`config.mk`:
```
export PLATFORM = asap7
export DESIGN_NAME = frame_fifo_unpacker
export DESIGN_NICKNAME = d
export VERILOG_FILES = /design/src/rtl/frame_fifo_unpacker.sv
export SDC_FILE = /design/constraint.sdc
export NUM_CORES = 1
export LEC_CHECK = 0
export BUFFER_PORTS_ARGS = -buffer_cell BUFx3_ASAP7_75t_R
export CAP_MARGIN = 30
export CORE_AREA = 1.2 1.2 26.7 26.9
export CORNER = BC
export DETAILED_ROUTE_END_ITERATION = 10
export DIE_AREA = 0 0 27.9 28.1
export PLACE_DENSITY = 0.82
export SYNTH_ARGS = -nofsm -noshare
export SYNTH_HDL_FRONTEND = slang
export SYNTH_SLANG_ARGS = --single-unit
```
`constraint.sdc`:
```
# times in ps, capacitances in fF
create_clock -name clk -period 290 [get_ports clk]
set_clock_uncertainty 20 [all_clocks]
set_input_delay 14.5 -clock clk [delete_from_list [all_inputs] [get_ports clk]]
set_output_delay 14.5 -clock clk [all_outputs]
set_load 0.5 [all_outputs]
```
`src/rtl/frame_fifo_unpacker.sv`:
```
// frame_fifo_unpacker
// Reads 256-bit words from frame_fifo, which runs in normal (non-showahead)
// mode. Each word is split into eight 32-bit pixels, lane 0 first. The pixels
// leave on a valid/ready stream tagged with start-of-frame and end-of-line.
//
// Ports
//   clk           single clock, shared with the frame_fifo read side
//   rst_n         asynchronous active-low reset
//   fifo_q        frame_fifo read data, valid the cycle after fifo_rdreq
//   fifo_rdempty  frame_fifo read-side empty flag
//   fifo_rdreq    frame_fifo read request
//   pix_data      current pixel (lane k = bits [32k+31:32k])
//   pix_valid     pix_data valid
//   pix_ready     downstream accepts; a transfer is pix_valid && pix_ready
//   pix_sof       marks pixel (0,0) of a frame
//   pix_eol       marks the last pixel of each line
//   underflow     sticky; the stream was starved in the middle of a frame

module frame_fifo_unpacker #(
   parameter int H_PIXELS = 1920,
   parameter int V_LINES  = 1080
) (
   input  logic         clk,
   input  logic         rst_n,
   input  logic [255:0] fifo_q,
   input  logic         fifo_rdempty,
   output logic         fifo_rdreq,
   output logic [31:0]  pix_data,
   output logic         pix_valid,
   input  logic         pix_ready,
   output logic         pix_sof,
   output logic         pix_eol,
   output logic         underflow
);

   localparam int XW = (H_PIXELS > 1) ? $clog2(H_PIXELS) : 1;
   localparam int YW = (V_LINES > 1) ? $clog2(V_LINES) : 1;
   localparam logic [XW-1:0] X_LAST = XW'(H_PIXELS - 1);
   localparam logic [YW-1:0] Y_LAST = YW'(V_LINES - 1);

   logic [255:0]  nxt_word_q, nxt_word_d;
   logic [255:0]  cur_word_q, cur_word_d;
   logic          nxt_valid_q, nxt_valid_d;
   logic          req_pend_q, req_pend_d;
   logic [2:0]    lane_q, lane_d;
   logic [XW-1:0] x_q, x_d;
   logic [YW-1:0] y_q, y_d;
   logic [31:0]   pix_data_q, pix_data_d;
   logic          pix_valid_q, pix_valid_d;
   logic          pix_sof_q, pix_sof_d;
   logic          pix_eol_q, pix_eol_d;
   logic          underflow_q, underflow_d;

   logic          rdreq;
   logic          xfer;
   logic          src_avail;
   logic [255:0]  src_word;
   logic          load;
   logic [2:0]    lane_inc;

   // Handshake decode. At most one word is ever in flight or prefetched, so
   // nxt_valid and req_pend are never both set. A word landing on fifo_q this
   // cycle can therefore go straight into the current word. That bypass is
   // what gives a two-edge latency from fifo_rdreq to pix_valid. The read
   // request is gated by rst_n so it drops the moment reset is asserted.
   always_comb begin
      rdreq     = rst_n && !fifo_rdempty && !nxt_valid_q && !req_pend_q;
      xfer      = pix_valid_q && pix_ready;
      src_avail = nxt_valid_q || req_pend_q;
      src_word  = nxt_valid_q ? nxt_word_q : fifo_q;
      load      = src_avail && (!pix_valid_q || (xfer && (lane_q == 3'd7)));
      lane_inc  = lane_q + 3'd1;
   end

   // Next-state logic for the prefetch slot, the current word and lane, the
   // x/y position and the registered pixel outputs. x/y always hold the
   // coordinates of the pixel being presented, or of the next pixel expected
   // while starved. This lets the stream resume at the same position after a
   // gap.
   always_comb begin
      nxt_word_d  = nxt_word_q;
      nxt_valid_d = nxt_valid_q;
      req_pend_d  = rdreq;
      cur_word_d  = cur_word_q;
      lane_d      = lane_q;
      x_d         = x_q;
      y_d         = y_q;
      pix_data_d  = pix_data_q;
      pix_valid_d = pix_valid_q;

      if (load && nxt_valid_q) begin
         nxt_valid_d = 1'b0;
      end
      // A landing word is parked in the prefetch slot unless the bypass
      // consumed it directly.
      if (req_pend_q && !(load && !nxt_valid_q)) begin
         nxt_word_d  = fifo_q;
         nxt_valid_d = 1'b1;
      end

      if (xfer) begin
         if (x_q == X_LAST) begin
            x_d = '0;
            y_d = (y_q == Y_LAST) ? '0 : y_q + YW'(1);
         end else begin
            x_d = x_q + XW'(1);
         end
      end

      if (load) begin
         cur_word_d  = src_word;
         lane_d      = 3'd0;
         pix_data_d  = src_word[31:0];
         pix_valid_d = 1'b1;
      end else if (xfer) begin
         lane_d = lane_inc;
         if (lane_q == 3'd7) begin
            pix_valid_d = 1'b0;
         end else begin
            pix_data_d = cur_word_q[{lane_inc, 5'd0} +: 32];
         end
      end

      pix_sof_d   = pix_valid_d && (x_d == '0) && (y_d == '0);
      pix_eol_d   = pix_valid_d && (x_d == X_LAST);
      underflow_d = underflow_q ||
                    (pix_ready && !pix_valid_q && ((x_q != '0) || (y_q != '0)));
   end

   // Control and output registers. All of them clear asynchronously. Clearing
   // req_pend drops any read in flight, so its data is never presented.
   always_ff @(posedge clk or negedge rst_n) begin
      if (!rst_n) begin
         nxt_valid_q <= 1'b0;
         req_pend_q  <= 1'b0;
         lane_q      <= 3'd0;
         x_q         <= '0;
         y_q         <= '0;
         pix_data_q  <= '0;
         pix_valid_q <= 1'b0;
         pix_sof_q   <= 1'b0;
         pix_eol_q   <= 1'b0;
         underflow_q <= 1'b0;
      end else begin
         nxt_valid_q <= nxt_valid_d;
         req_pend_q  <= req_pend_d;
         lane_q      <= lane_d;
         x_q         <= x_d;
         y_q         <= y_d;
         pix_data_q  <= pix_data_d;
         pix_valid_q <= pix_valid_d;
         pix_sof_q   <= pix_sof_d;
         pix_eol_q   <= pix_eol_d;
         underflow_q <= underflow_d;
      end
   end

   // The wide word registers need no reset. Their contents are only
   // meaningful while the matching valid flag is set.
   always_ff @(posedge clk) begin
      nxt_word_q <= nxt_word_d;
      cur_word_q <= cur_word_d;
   end

   assign fifo_rdreq = rdreq;
   assign pix_data   = pix_data_q;
   assign pix_valid  = pix_valid_q;
   assign pix_sof    = pix_sof_q;
   assign pix_eol    = pix_eol_q;
   assign underflow  = underflow_q;

endmodule

```
* Yosys cells after proc, flatten, opt, wreduce, memory -nomap -nowiden
Index checks and enable logic that the tools add are counted.
** Word-level totals
- Bits in registers :: 575
- Bits of input ports :: 260
- Output and inout bits :: 37
- Logic and storage cells :: 67
** Cells by class
- Add/subtract/negate cells :: 3
- Eq/ne operators :: 5
- Shifts and indexed selects :: 1
- Multiplexer cells :: 16
- Reductions and logical operators :: 30
** Operators with widths (count)
- two-way mux 256 bit :: 1
- variable part select 256 x 9 -> 32 bit :: 1
- two-way mux 32 bit :: 3
- two-way mux 11 bit :: 5
- equality test 11 bit (second input constant) :: 3
- adder 11 x 1 -> 11 bit (second input constant) :: 2
- zero test 11 bit :: 2
- nonzero test 11 bit :: 2
- logical AND 1 bit :: 14
- two-way mux 3 bit :: 2
- zero test 1 bit :: 5
- two-way mux 1 bit :: 5
- logical OR 1 bit :: 4
- nonzero test 2 bit :: 2
- adder 3 x 1 -> 3 bit (second input constant) :: 1
- equality test 3 bit (second input constant) :: 1
- != test 2 bit (second input constant) :: 1
- AND reduction 2 bit :: 1

* Depth between registers and ports, before layout
Gate-level depths: netlist of the first run.
- Depth in word-level cells :: 8
- Depth in mapped cells :: 10
- Gate-level depth less buffers :: 6

* Least setup slack after synthesis of the first run
No wires, ideal clock.
- Kind :: reg-to-reg
- Start :: register x_q[3]
- End :: register pix_sof_q, in the netlist pix_sof
- Library setup time :: 14.9 ps
- Arrival :: 229.0 ps
- Required time :: 255.1 ps
- Setup slack :: 26.1 ps
- Stages on the path, launching flop included :: 8
- Path buffers :: 1
- Period minus slack after synthesis :: 263.9 ps
- Path through :: DFFASRHQNx1 -> OR4x1 -> OR4x2 -> OR4x1 -> BUFx3 -> OR5x1 -> OAI21x1 -> AND5x2
** On the way
- Cells in the longest elaborated chain, start to end :: 6
- Elaborated cells between the ends (all ways) :: 10
- Classes of those cells :: add/sub: 1; eq/ne: 1; mux: 4; reduce/logical: 4
** RTL lines
- start: declaration :: RTL line 46 : logic [XW-1:0] x_q, x_d;
- start signal: assignment :: RTL line 137 : x_q <= '0;
- start signal: assignment :: RTL line 148 : x_q <= x_d;
- adder 11 x 1 -> 11 bit or equality test 11 bit (tied branches) :: RTL line 106, 102
- two-way mux 11 bit :: RTL line 102 : if (x_q == X_LAST) begin
- two-way mux 11 bit :: RTL line 101 : if (xfer) begin
- zero test 11 bit :: RTL line 124 : pix_sof_d = pix_valid_d && (x_d == '0) && (y_d == '0);
- logical AND 1 bit :: RTL line 124
- logical AND 1 bit (*) :: RTL line 124
- net pix_sof_d :: RTL line 50 : logic pix_sof_q, pix_sof_d;
- end signal: assignment :: RTL line 152 : pix_sof_q <= pix_sof_d;
- end: declaration :: RTL line 50
Mark *: on every way through the listed nets, which the timed path passes. The rest lies on a longest branch.
A chain may end at the register's enable or synchronous reset.

* Worst setup path in the final report of the first run
- Start :: register lane_q[2]
- End :: register nxt_word_q[46]
** On the way
- Cells in the longest elaborated chain, start to end :: 7
** RTL lines
- start: declaration :: RTL line 45 : logic [2:0] lane_q, lane_d;
- start signal: assignment :: RTL line 147 : lane_q <= lane_d;
- equality test 3 bit :: RTL line 71 : load = src_avail && (!pix_valid_q || (xfer && (lane_q == 3'd7)));
- logical AND 1 bit :: RTL line 71
- logical OR 1 bit :: RTL line 71
- logical AND 1 bit :: RTL line 71
- logical AND 1 bit :: RTL line 96 : if (req_pend_q && !(load && !nxt_valid_q)) begin
- zero test 1 bit :: RTL line 96
- logical AND 1 bit :: RTL line 96
- end signal: assignment :: RTL line 161 : nxt_word_q <= nxt_word_d;
- end: declaration :: RTL line 41 : logic [255:0] nxt_word_q, nxt_word_d;
Every way passes these cells.

==> impl_metrics.prom, run 1 <==
# TYPE chip_impl_metric gauge
chip_impl_info{name="outcome",value="finished, violations left"} 1
chip_impl_metric{name="groute.usage.overall",unit="%"} 15.1
chip_impl_metric{name="post-place-ws",unit="ps"} 19.5
chip_impl_metric{name="final_worst_setup_slack",unit="ps"} -8.97
chip_impl_metric{name="fin_nets",unit=""} 4870
chip_impl_metric{name="drt_first_pass_iters",unit=""} 4
chip_impl_metric{name="clkSinkCount",unit=""} 575
chip_impl_metric{name="leakage",unit="nW"} 326
chip_impl_metric{name="final_weighted_congestion_in_routability_driven_placement",unit=""} 0.632
chip_impl_metric{name="share_of_async_settable_or_async_resettable_flops_after_synthesis",unit="%"} 11.0
chip_impl_info{name="root_buffer",value="BUFx8_ASAP7_75t_R"} 1
chip_impl_info{name="crit_type",value="reg -> reg"} 1
chip_impl_info{name="crit-reg2reg-launch",value="lane_q[2]"} 1
chip_impl_metric{name="setup.reg_to_reg.worst_slack",unit="ps"} -9
chip_impl_metric{name="num_io_pins",unit=""} 297
chip_impl_metric{name="maxClockFrequency",unit="MHz"} 3340
chip_impl_metric{name="final_period_minus_worst_setup_slack",unit="ps"} 299
chip_impl_metric{name="slew_violations",unit=""} 0
chip_impl_metric{name="clk-insertion-delay-late",unit="ps"} 83
chip_impl_metric{name="drt-total-wl",unit="um"} 13100
chip_impl_metric{name="fin_crit_sh",unit="%"} 103
chip_impl_metric{name="final.fill_count",unit=""} 2287
chip_impl_metric{name="power",unit="W"} 0.0180
chip_impl_metric{name="netlist.area_leader.share",unit="%"} 38.7
chip_impl_metric{name="netlist_instances",unit=""} 2900
chip_impl_info{name="yosysTopAreaCell",value="DFFHQNx1_ASAP7_75t_R"} 1
chip_impl_metric{name="dpl.hpwl",unit="um"} 7040
chip_impl_info{name="critPathLaunch",value="lane_q[2]"} 1
chip_impl_metric{name="routed-via-count",unit=""} 36700
chip_impl_metric{name="diodes",unit=""} 0
chip_impl_info{name="tritoncts",value="built"} 1
chip_impl_metric{name="yosysWarnings",unit=""} 1
chip_impl_metric{name="die-area",unit="sq um"} 784
chip_impl_metric{name="fp.dieW",unit="um"} 27.9
chip_impl_metric{name="r2r_cells",unit=""} 9
chip_impl_metric{name="floorplan.die.height",unit="um"} 28.1
chip_impl_metric{name="num_cts_buffers",unit=""} 29
chip_impl_metric{name="grt_pass1_vias",unit=""} 28200
chip_impl_metric{name="area_delta_synth_final",unit="%"} 38.4
chip_impl_metric{name="cts_buffer_depth",unit=""} 3
chip_impl_metric{name="slew_headroom",unit="%"} 33.0
chip_impl_info{name="most_used_dff_post_synth",value="DFFHQNx1_ASAP7_75t_R"} 1
chip_impl_metric{name="design.core.area",unit="sq um"} 646
chip_impl_metric{name="worst_ir_drop_vdd",unit="V"} 0.0149
chip_impl_metric{name="crit_path_max_fanout",unit=""} 62
chip_impl_metric{name="routedWlPerCell",unit="um"} 2.69
chip_impl_metric{name="grt_start_max_net_pins",unit=""} 83
chip_impl_metric{name="required",unit="ps"} 341
chip_impl_metric{name="finalHoldViolations",unit=""} 107
chip_impl_metric{name="viasPerCell",unit=""} 7.54
chip_impl_metric{name="postCtsSetupBuffers",unit=""} 0
chip_impl_metric{name="mappedNetlistArea",unit="sq um"} 386
chip_impl_metric{name="ys_ff_latch",unit=""} 575
chip_impl_metric{name="floorplan.initialDensity",unit="%"} 59.8
chip_impl_metric{name="hold_slack",unit="ps"} -48.0
chip_impl_metric{name="route.detailed.drc",unit=""} 0
chip_impl_metric{name="io_buffer_count",unit=""} 296
chip_impl_metric{name="ys_types",unit=""} 35
chip_impl_info{name="rr_endpoint",value="nxt_word_q[46]"} 1
chip_impl_metric{name="final_antenna_net_count",unit=""} 0
chip_impl_metric{name="share_of_post_route_cells_with_drive_strength_above_1",unit="%"} 51.4
chip_impl_metric{name="h-tree-depth",unit=""} 1
chip_impl_metric{name="power.density",unit="mW/mm^2"} 33600
chip_impl_metric{name="final.setup.tns",unit="ps"} -78.9
chip_impl_info{name="startpoint_type",value="register"} 1
chip_impl_metric{name="grt.overflow.total",unit=""} 0
chip_impl_metric{name="clk_slew_on_worst_s_h_paths",unit="ps"} 19
chip_impl_metric{name="synthesized_area_divided_by_synthesized_cell_count",unit="sq um"} 0.133
chip_impl_info{name="critical_path_endpoint",value="nxt_word_q[46]"} 1
chip_impl_info{name="hold_class",value="in -> reg"} 1
chip_impl_metric{name="first_pass_grt_wire_length",unit="um"} 15400
chip_impl_metric{name="setup_viol_count_final",unit=""} 29
chip_impl_metric{name="violation_count_after_the_first_detailed_routing_iteration",unit=""} 1090
chip_impl_info{name="cells_taking_the_most_area_after_synthesis",value="DFFHQNx1_ASAP7_75t_R, OA211x2_ASAP7_75t_R, NAND2x1_ASAP7_75t_R, AO21x1_ASAP7_75t_R, AOI21x1_ASAP7_75t_R"} 1
chip_impl_info{name="violations",value="negative hold slack, negative setup slack"} 1
chip_impl_metric{name="core.rowCount",unit=""} 94
chip_impl_info{name="crit_path_capture_type",value="register"} 1
chip_impl_metric{name="worstMarginPinSlew",unit="ps"} 214
chip_impl_metric{name="critPathArrivalTime",unit="ps"} 350
chip_impl_metric{name="ys_seq_area_share",unit="%"} 44.9
chip_impl_metric{name="cap_violations",unit=""} 0
state kept, by name, indices dropped and copies added, names as in the netlist:
| name | cells |
|---|---|
| pix_eol | 1 |
| pix_valid | 1 |
| nxt_valid_q | 1 |
| cur_word_q | 256 |
| nxt_word_q | 256 |
| x_q | 11 |
| req_pend_q | 1 |
| y_q | 11 |
| pix_data | 32 |
| underflow | 1 |
| pix_sof | 1 |
| lane_q | 3 |
cells in the mapped netlist (all sizes together), types with 2 or more instances:
library cell and count:
DFFHQN 512, NAND2 397, OA211 357, AO21 352, NOR2 295, BUF 250
AOI21 226, INV 187, OR3 72, OA21 67, DFFASRHQN 63, AND3 36
OR4 15, AND2 11, XNOR2 10, AND4 9, AND5 8, OR5 8
OAI21 6, XOR2 5, NAND3 3, NOR3 3, OR2 2
cells by family after synthesis:
family	Yosys count	synth area share (%)
buf+inv	437	6.90
flops	575	44.9
compound gates	1012	27.7
xor+xnor	15	0.623
fa+ha+maj	1	0.0340
other cells	1	0.0113
simple gates	859	19.8
metrics by stage:
step	utilization, %	cell area (sq um)	hold slack [ps]	instances
floorplan	-	389	-22.4	2962
global placement	64.1	414	-1.24	3325
detailed placement	64.1	414	-1.48	3325
CTS	73.6	475	-57.5	4057
global route	82.8	535	-49.0	4869
finish	82.8	535	-48.0	4869
where the power goes:
part / total, W / leakage, nW / switching, W / internal [W]
clock network: 0.00216 / 11.2 / 0.00109 / 0.00107
logic: 0.00882 / 231 / 0.00435 / 0.00447
registers: 0.00698 / 84.3 / 0.00126 / 0.00572
total: 0.0180 / 326 / 0.00670 / 0.0113
layout by cell type, fill, tap and decap left out, types with 5 or more instances in the layout:
cell type / n
BUFx2_ASAP7_75t_R: 1498
DFFHQNx1_ASAP7_75t_R: 512
NAND2x1_ASAP7_75t_R: 396
OA211x2_ASAP7_75t_R: 357
AO21x1_ASAP7_75t_R: 352
BUFx3_ASAP7_75t_R: 338
NOR2x1_ASAP7_75t_R: 295
AOI21x1_ASAP7_75t_R: 226
INVx1_ASAP7_75t_R: 186
OR3x1_ASAP7_75t_R: 72
OA21x2_ASAP7_75t_R: 67
DFFASRHQNx1_ASAP7_75t_R: 63
TIEHIx1_ASAP7_75t_R: 63
AND3x1_ASAP7_75t_R: 36
BUFx6f_ASAP7_75t_R: 33
BUFx16f_ASAP7_75t_R: 26
OR4x1_ASAP7_75t_R: 14
XNOR2x2_ASAP7_75t_R: 10
AND2x2_ASAP7_75t_R: 10
OR5x1_ASAP7_75t_R: 8
AND4x1_ASAP7_75t_R: 8
AND5x1_ASAP7_75t_R: 7
OAI21x1_ASAP7_75t_R: 6
XOR2x2_ASAP7_75t_R: 5
INVx3_ASAP7_75t_R: 5
per-layer routing:
layer / routed length (um) / up-vias / global-route usage (%) / share of wire (%)
M1: - / 13200 / - / -
M2: 3670 / 19300 / 34.3 / 28
M3: 6820 / 3633 / 31.8 / 52
M4: 1750 / 596 / 3.74 / 13
M5: 865 / 6 / 3.85 / 6.6
M6: 1 / 4 / 0 / 0.0076
M7: 8 / - / 0 / 0.061
cell type report:
type	instances	area, sq um	share of cell area [%]
clock buffer	46	11.0	2.05
clock inverter	8	0.919	0.172
inverter	187	8.19	1.53
multi-input combinational	1887	186	34.9
sequential	575	173	32.4
tap	236	6.88	1.29
tie	63	2.76	0.516
timing repair buffer	1867	145	27.2
critical path, cell delays in order (launching register included):
cell and delay [ps]:
DFFASRHQNx1_ASAP7_75t_R 56, NOR3x1_ASAP7_75t_R 17, AO21x1_ASAP7_75t_R 27, BUFx3_ASAP7_75t_R 22, AOI21x1_ASAP7_75t_R 16, BUFx6f_ASAP7_75t_R 21
BUFx24_ASAP7_75t_R 25, NOR2x1_ASAP7_75t_R 17, AO21x1_ASAP7_75t_R 19, BUFx2_ASAP7_75t_R 15
worst min path at each step:
| stage | start | slack [ps] | endpoint | depth (start not counted) |
|---|---|---|---|---|
| finish | fifo_q[91] | -48 | nxt_word_q[91] | 4 |
| global route | fifo_q[91] | -49 | nxt_word_q[91] | 4 |
| CTS | fifo_rdempty | -58 | req_pend_q | 3 |
| detailed placement | rst_n | -1 | y_q[2] | 1 |
| global placement | rst_n | -1 | y_q[1] | 1 |
| floorplan | rst_n | -22 | lane_q[0] | 0 |
repair_timing:
action	4_1_cts	5_1_grt
cloned	0	0
resized for setup	1	3
endpoints found under the hold margin	632	511
setup endpoints to repair	1	28
hold buffers	678	812
pin swaps	0	0
No activity file was read; power rests on OpenSTA's default activity.
==> inputs of run 2 (changes only) <==
--- a/config.mk
+++ b/config.mk
@@ -6,11 +6,11 @@
 export NUM_CORES = 1
 export LEC_CHECK = 0
 export BUFFER_PORTS_ARGS = -buffer_cell BUFx3_ASAP7_75t_R
-export CAP_MARGIN = 30
-export CORE_AREA = 1.2 1.2 26.7 26.9
+export CAP_MARGIN = 0
+export CORE_AREA = 1.2 1.2 24.5 29.3
 export CORNER = BC
 export DETAILED_ROUTE_END_ITERATION = 10
-export DIE_AREA = 0 0 27.9 28.1
+export DIE_AREA = 0 0 25.7 30.5
 export PLACE_DENSITY = 0.82
 export SYNTH_ARGS = -nofsm -noshare
 export SYNTH_HDL_FRONTEND = slang
==> run 2 against run 1 <==
  * Highest routed layer is now M5
  * Register-to-register slack got worse by 46 ps
  * Hold slack improved by 15 ps
  * Core utilization fell by 0.19 points
  * Die area barely moved
  * Global-route usage fell by 0.50 points
  * Routed wire length fell by 2.8%
  * Sequential share of layout area rose by 0.065 points
  * The run still ends with negative hold slack, negative setup slack unresolved
  * Combinational power rose by 4.3%
==> impl_metrics.prom, run 2 (synthesis results as in run 1) <==
# TYPE chip_impl_metric gauge
chip_impl_metric{name="final.setup.tns",unit="ps"} -5481
chip_impl_metric{name="diodes",unit=""} 0
chip_impl_info{name="layout_commonest_cell",value="BUFx2_ASAP7_75t_R"} 1
chip_impl_metric{name="h-tree-depth",unit=""} 1
chip_impl_metric{name="grt_start_max_net_pins",unit=""} 99
chip_impl_metric{name="maxClockFrequency",unit="MHz"} 2900
chip_impl_info{name="startpoint_type",value="register"} 1
chip_impl_metric{name="design.core.area",unit="sq um"} 646
chip_impl_metric{name="floorplan.initialDensity",unit="%"} 59.8
chip_impl_metric{name="clk-insertion-delay-late",unit="ps"} 80
chip_impl_metric{name="post-place-ws",unit="ps"} 3.33
chip_impl_info{name="unrepaired_setup_endpoints_after_global_routing",value="true"} 1
chip_impl_metric{name="groute.usage.overall",unit="%"} 14.6
chip_impl_metric{name="viasPerCell",unit=""} 7.61
chip_impl_metric{name="r2r_cells",unit=""} 6
chip_impl_info{name="critical_path_endpoint",value="cur_word_q[212]"} 1
chip_impl_metric{name="drt_first_pass_iters",unit=""} 5
chip_impl_metric{name="crit_path_max_fanout",unit=""} 98
chip_impl_metric{name="finalHoldViolations",unit=""} 111
chip_impl_metric{name="routed-via-count",unit=""} 36800
chip_impl_metric{name="fin_area",unit="sq um"} 533
chip_impl_metric{name="slew_headroom",unit="%"} 20.5
chip_impl_metric{name="area_delta_synth_final",unit="%"} 38.2
chip_impl_metric{name="grt_pass1_vias",unit=""} 28100
chip_impl_metric{name="critPathArrivalTime",unit="ps"} 384
chip_impl_metric{name="violation_count_after_the_first_detailed_routing_iteration",unit=""} 1098
chip_impl_metric{name="worstMarginPinSlew",unit="ps"} 254
chip_impl_info{name="outcome",value="finished, violations left"} 1
chip_impl_metric{name="slew_violations",unit=""} 0
chip_impl_metric{name="fin_crit_sh",unit="%"} 119
chip_impl_info{name="highest_layer",value="M5"} 1
chip_impl_metric{name="route.detailed.drc",unit=""} 0
chip_impl_metric{name="final_weighted_congestion_in_routability_driven_placement",unit=""} 0.604
chip_impl_metric{name="setup.reg_to_reg.worst_slack",unit="ps"} -55
chip_impl_info{name="root_buffer",value="BUFx8_ASAP7_75t_R"} 1
chip_impl_metric{name="io_buffer_count",unit=""} 296
chip_impl_metric{name="hold_slack",unit="ps"} -33.5
chip_impl_metric{name="fp.dieW",unit="um"} 25.7
chip_impl_metric{name="power.density",unit="mW/mm^2"} 34400
chip_impl_metric{name="placed_cell_area",unit="sq um"} 413
chip_impl_metric{name="num_io_pins",unit=""} 297
chip_impl_metric{name="die-area",unit="sq um"} 784
chip_impl_info{name="hold_class",value="in -> reg"} 1
chip_impl_metric{name="grt.overflow.total",unit=""} 0
chip_impl_metric{name="num_cts_buffers",unit=""} 28
chip_impl_metric{name="clk_slew_on_worst_s_h_paths",unit="ps"} 18
chip_impl_metric{name="share_of_post_route_cells_with_drive_strength_above_1",unit="%"} 51.4
chip_impl_metric{name="route.m3.wl",unit="um"} 6780
chip_impl_info{name="final_cell_mix",value="BUFx2_ASAP7_75t_R, DFFHQNx1_ASAP7_75t_R, NAND2x1_ASAP7_75t_R"} 1
chip_impl_metric{name="dpl.hpwl",unit="um"} 6630
chip_impl_metric{name="final_worst_setup_slack",unit="ps"} -54.8
chip_impl_metric{name="final_period_minus_worst_setup_slack",unit="ps"} 345
chip_impl_metric{name="drt-total-wl",unit="um"} 12800
chip_impl_metric{name="required",unit="ps"} 329
chip_impl_info{name="tritoncts",value="built"} 1
chip_impl_info{name="crit_type",value="reg -> reg"} 1
chip_impl_metric{name="routed-wl-m4",unit="um"} 1650
chip_impl_metric{name="cts_buffer_depth",unit=""} 3
chip_impl_info{name="hold_path_startpoint",value="fifo_q[58]"} 1
chip_impl_info{name="rr_endpoint",value="cur_word_q[212]"} 1
chip_impl_metric{name="cap_violations",unit=""} 0
chip_impl_metric{name="leakage",unit="nW"} 327
chip_impl_metric{name="clkSinkCount",unit=""} 575
chip_impl_metric{name="floorplan.die.height",unit="um"} 30.5
chip_impl_metric{name="routedWlPerCell",unit="um"} 2.64
chip_impl_metric{name="fin_nets",unit=""} 4864
chip_impl_metric{name="first_pass_grt_wire_length",unit="um"} 15100
chip_impl_metric{name="m2_routed_wirelength_after_detailed_routing",unit="um"} 3590
chip_impl_metric{name="core.rowCount",unit=""} 103
chip_impl_metric{name="setup_viol_count_final",unit=""} 193
chip_impl_metric{name="worst_ir_drop_vdd",unit="V"} 0.0143
chip_impl_info{name="crit-reg2reg-launch",value="lane_q[0]"} 1
chip_impl_metric{name="final_antenna_net_count",unit=""} 0
chip_impl_info{name="crit_path_capture_type",value="register"} 1
chip_impl_info{name="critPathLaunch",value="lane_q[0]"} 1
chip_impl_info{name="violations",value="negative hold slack, negative setup slack"} 1
## run 2: cell count changes in the layout (fill, tap and decap cells not counted), moves of 3 or more
cell / change
BUFx12_ASAP7_75t_R: +3
BUFx2_ASAP7_75t_R: -12
BUFx3_ASAP7_75t_R: +4
BUFx4f_ASAP7_75t_R: -3
INVx2_ASAP7_75t_R: +3
INVx3_ASAP7_75t_R: -3
## run 2: power breakdown
group          leakage (nW)  switching, W  internal [W]
Clock                  11.8       0.00109       0.00113
Combinational           231       0.00445       0.00476
Sequential             84.3       0.00122       0.00572
Total                   327       0.00675        0.0116
## run 2: timing repair
action,CTS,global route
endpoints found under the setup margin,0,182
setup buffers,0,3
gates resized for setup,0,10
hold endpoints to repair,631,568
hold buffers,672,807
## run 2: how the worst min path moves through the flow
stage | endpoint | slack, ps | cells past startpoint
2_1_floorplan | lane_q[0] | -22 | 0
3_3_place_gp | pix_sof | -1 | 1
6_report | nxt_word_q[58] | -33 | 5
4_1_cts | nxt_word_q[192] | -71 | 2
3_5_place_dp | y_q[2] | -0.7 | 1
5_1_grt | nxt_word_q[182] | -36 | 5
## run 2: critical path, cell delays in order, from the launching register on
cell and delay, ps:
DFFASRHQNx1_ASAP7_75t_R 51, NOR3x1_ASAP7_75t_R 15, AO21x2_ASAP7_75t_R 28, NAND2x2_ASAP7_75t_R 11, BUFx24_ASAP7_75t_R 23, BUFx12f_ASAP7_75t_R 48, AOI21x1_ASAP7_75t_R 21
## run 2: through the flow
step                instances  util (%)  power, W
global route             4832      82.6    0.0187
finish                   4832      82.6    0.0184
CTS                      4021      73.4    0.0175
floorplan                2962         -    0.0134
global placement         3297      63.9    0.0144
detailed placement       3297      63.9    0.0146
## run 2: layout make-up
type,count,area (sq um)
tap,206,6.01
tie,63,2.76
multi-input combinational,1887,186
clock inverter,8,0.889
fill,2274,112
sequential,575,173
clock buffer,44,11.4
timing repair buffer,1862,145
inverter,187,8.21
## run 2: metal layers
metal | vias up | global-route usage [%]
M1 | 13200 | -
M2 | 19300 | 33.2
M3 | 3780 | 31.4
M4 | 478 | 2.87
M5 | 0 | 3.52
M6 | 0 | 0
M7 | - | 0
==> inputs of run 3 (changes only) <==
--- a/config.mk
+++ b/config.mk
@@ -9,6 +9,7 @@
 export CAP_MARGIN = 0
 export CORE_AREA = 1.2 1.2 24.5 29.3
 export CORNER = BC
+export CTS_BUF_LIST = BUFx8_ASAP7_75t_R BUFx16f_ASAP7_75t_R
 export DETAILED_ROUTE_END_ITERATION = 10
 export DIE_AREA = 0 0 25.7 30.5
 export PLACE_DENSITY = 0.82
==> run 3 against run 2 <==
  * The flow still finishes with violations (negative hold slack, negative setup slack)
  * Sequential share of layout area is 0.063 points higher
  * Die area stayed put
  * Combinational power down 0.8%
  * Core utilization down 0.16 points
  * Global-route usage is essentially flat
  * Maximum frequency up 11%
  * Highest routed layer unchanged
==> impl_metrics.prom, run 3 (synthesis results as in run 1) <==
# TYPE chip_impl_metric gauge
chip_impl_info{name="outcome",value="finished, violations left"} 1
chip_impl_info{name="violations",value="negative hold slack, negative setup slack"} 1
chip_impl_metric{name="floorplan.die.height",unit="um"} 30.5
chip_impl_metric{name="internal_pwr_total",unit="W"} 0.0114
chip_impl_metric{name="slew_violations",unit=""} 0
chip_impl_metric{name="fin_nets",unit=""} 4865
chip_impl_metric{name="setup.reg_to_reg.worst_slack",unit="ps"} -21
chip_impl_metric{name="floorplan.initialDensity",unit="%"} 59.8
chip_impl_metric{name="fp.dieW",unit="um"} 25.7
chip_impl_info{name="crit-reg2reg-launch",value="lane_q[0]"} 1
chip_impl_metric{name="groute.usage.overall",unit="%"} 14.7
chip_impl_metric{name="critPathArrivalTime",unit="ps"} 354
chip_impl_metric{name="clkSinkCount",unit=""} 575
chip_impl_metric{name="grt.overflow.total",unit=""} 0
chip_impl_metric{name="leakage",unit="nW"} 326
chip_impl_metric{name="io_buffer_count",unit=""} 296
chip_impl_info{name="final_cell_mix",value="BUFx2_ASAP7_75t_R, DFFHQNx1_ASAP7_75t_R, NAND2x1_ASAP7_75t_R"} 1
chip_impl_metric{name="worst_ir_drop_vdd",unit="V"} 0.0142
chip_impl_metric{name="hold_slack",unit="ps"} -34.7
chip_impl_metric{name="die-area",unit="sq um"} 784
chip_impl_metric{name="finish.utilization",unit="%"} 82.5
chip_impl_metric{name="fin_crit_sh",unit="%"} 107
chip_impl_metric{name="viasPerCell",unit=""} 7.55
chip_impl_metric{name="h-tree-depth",unit=""} 1
chip_impl_metric{name="slew_headroom",unit="%"} 35.5
chip_impl_metric{name="violation_count_after_the_first_detailed_routing_iteration",unit=""} 1180
chip_impl_metric{name="route.detailed.drc",unit=""} 0
chip_impl_metric{name="routedWlPerCell",unit="um"} 2.62
chip_impl_metric{name="power",unit="W"} 0.0181
chip_impl_info{name="crit_type",value="reg -> reg"} 1
chip_impl_metric{name="p_seq_share",unit="%"} 38.4
chip_impl_metric{name="area_delta_synth_final",unit="%"} 37.9
chip_impl_info{name="tritoncts",value="built"} 1
chip_impl_metric{name="worst_hold_path.num_cells",unit=""} 5
chip_impl_metric{name="clk_slew_on_worst_s_h_paths",unit="ps"} 20
chip_impl_info{name="root_buffer",value="BUFx8_ASAP7_75t_R"} 1
chip_impl_info{name="hold_path_startpoint",value="fifo_q[19]"} 1
chip_impl_metric{name="required",unit="ps"} 332
chip_impl_metric{name="crit_path_max_fanout",unit=""} 99
chip_impl_info{name="crit_path_capture_type",value="register"} 1
chip_impl_metric{name="dpl.hpwl",unit="um"} 6630
chip_impl_metric{name="cap_violations",unit=""} 0
chip_impl_metric{name="num_io_pins",unit=""} 297
chip_impl_info{name="startpoint_type",value="register"} 1
chip_impl_metric{name="post-place-ws",unit="ps"} 3.33
chip_impl_metric{name="finalHoldViolations",unit=""} 105
chip_impl_metric{name="drt_first_pass_iters",unit=""} 6
chip_impl_metric{name="routed-via-count",unit=""} 36500
chip_impl_metric{name="swShare",unit="%"} 37.2
chip_impl_metric{name="clk-insertion-delay-late",unit="ps"} 80
chip_impl_metric{name="num_cts_buffers",unit=""} 28
chip_impl_metric{name="power.density",unit="mW/mm^2"} 34000
chip_impl_metric{name="share_of_post_route_cells_with_drive_strength_above_1",unit="%"} 51.3
chip_impl_metric{name="final_antenna_net_count",unit=""} 0
chip_impl_info{name="rr_endpoint",value="cur_word_q[164]"} 1
chip_impl_metric{name="r2r_cells",unit=""} 6
chip_impl_metric{name="cts_buffer_depth",unit=""} 3
chip_impl_metric{name="grt_start_max_net_pins",unit=""} 99
chip_impl_metric{name="clockPowerShare",unit="%"} 11.2
chip_impl_metric{name="first_pass_grt_wire_length",unit="um"} 15100
chip_impl_metric{name="design.core.area",unit="sq um"} 646
chip_impl_info{name="hold_path_end",value="nxt_word_q[19]"} 1
chip_impl_metric{name="core.rowCount",unit=""} 103
chip_impl_info{name="hold_class",value="in -> reg"} 1
chip_impl_metric{name="switchingPower",unit="W"} 0.00673
chip_impl_metric{name="drt-total-wl",unit="um"} 12700
chip_impl_metric{name="final.fill_count",unit=""} 2331
chip_impl_metric{name="power.share.combinational",unit="%"} 50.4
chip_impl_metric{name="final_period_minus_worst_setup_slack",unit="ps"} 311
chip_impl_metric{name="diodes",unit=""} 0
chip_impl_metric{name="final_weighted_congestion_in_routability_driven_placement",unit=""} 0.604
chip_impl_metric{name="setup_viol_count_final",unit=""} 121
chip_impl_info{name="layout_commonest_cell",value="BUFx2_ASAP7_75t_R"} 1
chip_impl_metric{name="final_worst_setup_slack",unit="ps"} -21.4
chip_impl_metric{name="maxClockFrequency",unit="MHz"} 3210
chip_impl_metric{name="grt_pass1_vias",unit=""} 28100
chip_impl_metric{name="worstMarginPinSlew",unit="ps"} 206
run 3: layout make-up:
type	count	area (sq um)	area share, %
Sequential cell	575	173	32.5
Multi-Input combinational cell	1887	186	35.0
Tap cell	206	6.01	1.13
Timing Repair Buffer	1863	145	27.2
Clock inverter	22	1.60	0.301
Clock buffer	30	9.19	1.73
Inverter	187	8.21	1.54
Tie cell	63	2.76	0.518
run 3: how the worst max path moves through the flow:
| stage | start | to | slack, ps | depth (start not counted) |
|---|---|---|---|---|
| final | lane_q[0] | cur_word_q[164] | -21 | 6 |
| after global routing | lane_q[0] | cur_word_q[175] | -30 | 6 |
| after CTS | lane_q[0] | pix_data[10] | 4 | 8 |
| after detailed placement | lane_q[0] | pix_data[10] | 3 | 8 |
| after global placement | lane_q[0] | pix_data[10] | 3 | 8 |
| after floorplan | x_q[3] | pix_sof | 26 | 7 |
run 3: what timing repair did:
action                                  in CTS  in global routing
endpoints found under the setup margin       0                181
endpoints found under the hold margin      631                568
hold buffers                               672                808
setup buffers                                0                  2
resized for setup                            0                 17
run 3: critical path, stage by stage (launching register included):
cell	delay (ps)
DFFASRHQNx1_ASAP7_75t_R	53
NOR3x1_ASAP7_75t_R	16
AO21x2_ASAP7_75t_R	23
NAND2x2_ASAP7_75t_R	10
BUFx24_ASAP7_75t_R	24
BUFx3_ASAP7_75t_R	63
AOI21x1_ASAP7_75t_R	17
run 3: power groups by stage:
stage	Combinational [W]	Sequential, W	Clock [W]
finish	0.00913	0.00695	0.00202
floorplan	0.00661	0.00683	0
global route	0.00937	0.00700	0.00207
CTS	0.00843	0.00686	0.00200
global placement	0.00751	0.00693	0
detailed placement	0.00761	0.00696	0
run 3: layer usage:
layer	wire length, um	part of all wire [%]	vias to the layer above	track usage [%]
M6	0	0	0	0
M5	755	6.0	0	3.56
M7	0	0	-	0
M4	1610	13	500	2.45
M1	-	-	13200	-
M3	6680	53	3654	31.5
M2	3630	29	19100	33.7
run 3: per-stage QoR:
stage	instance area (sq um)	hold WS (ps)	cells	TNS (ps)
after CTS	472	-70.8	4021	0
after floorplan	389	-22.4	2962	0
after global routing	532	-36.5	4833	-2262
final	532	-34.7	4833	-1209
after global placement	413	-1.05	3297	0
after detailed placement	413	-0.717	3297	0
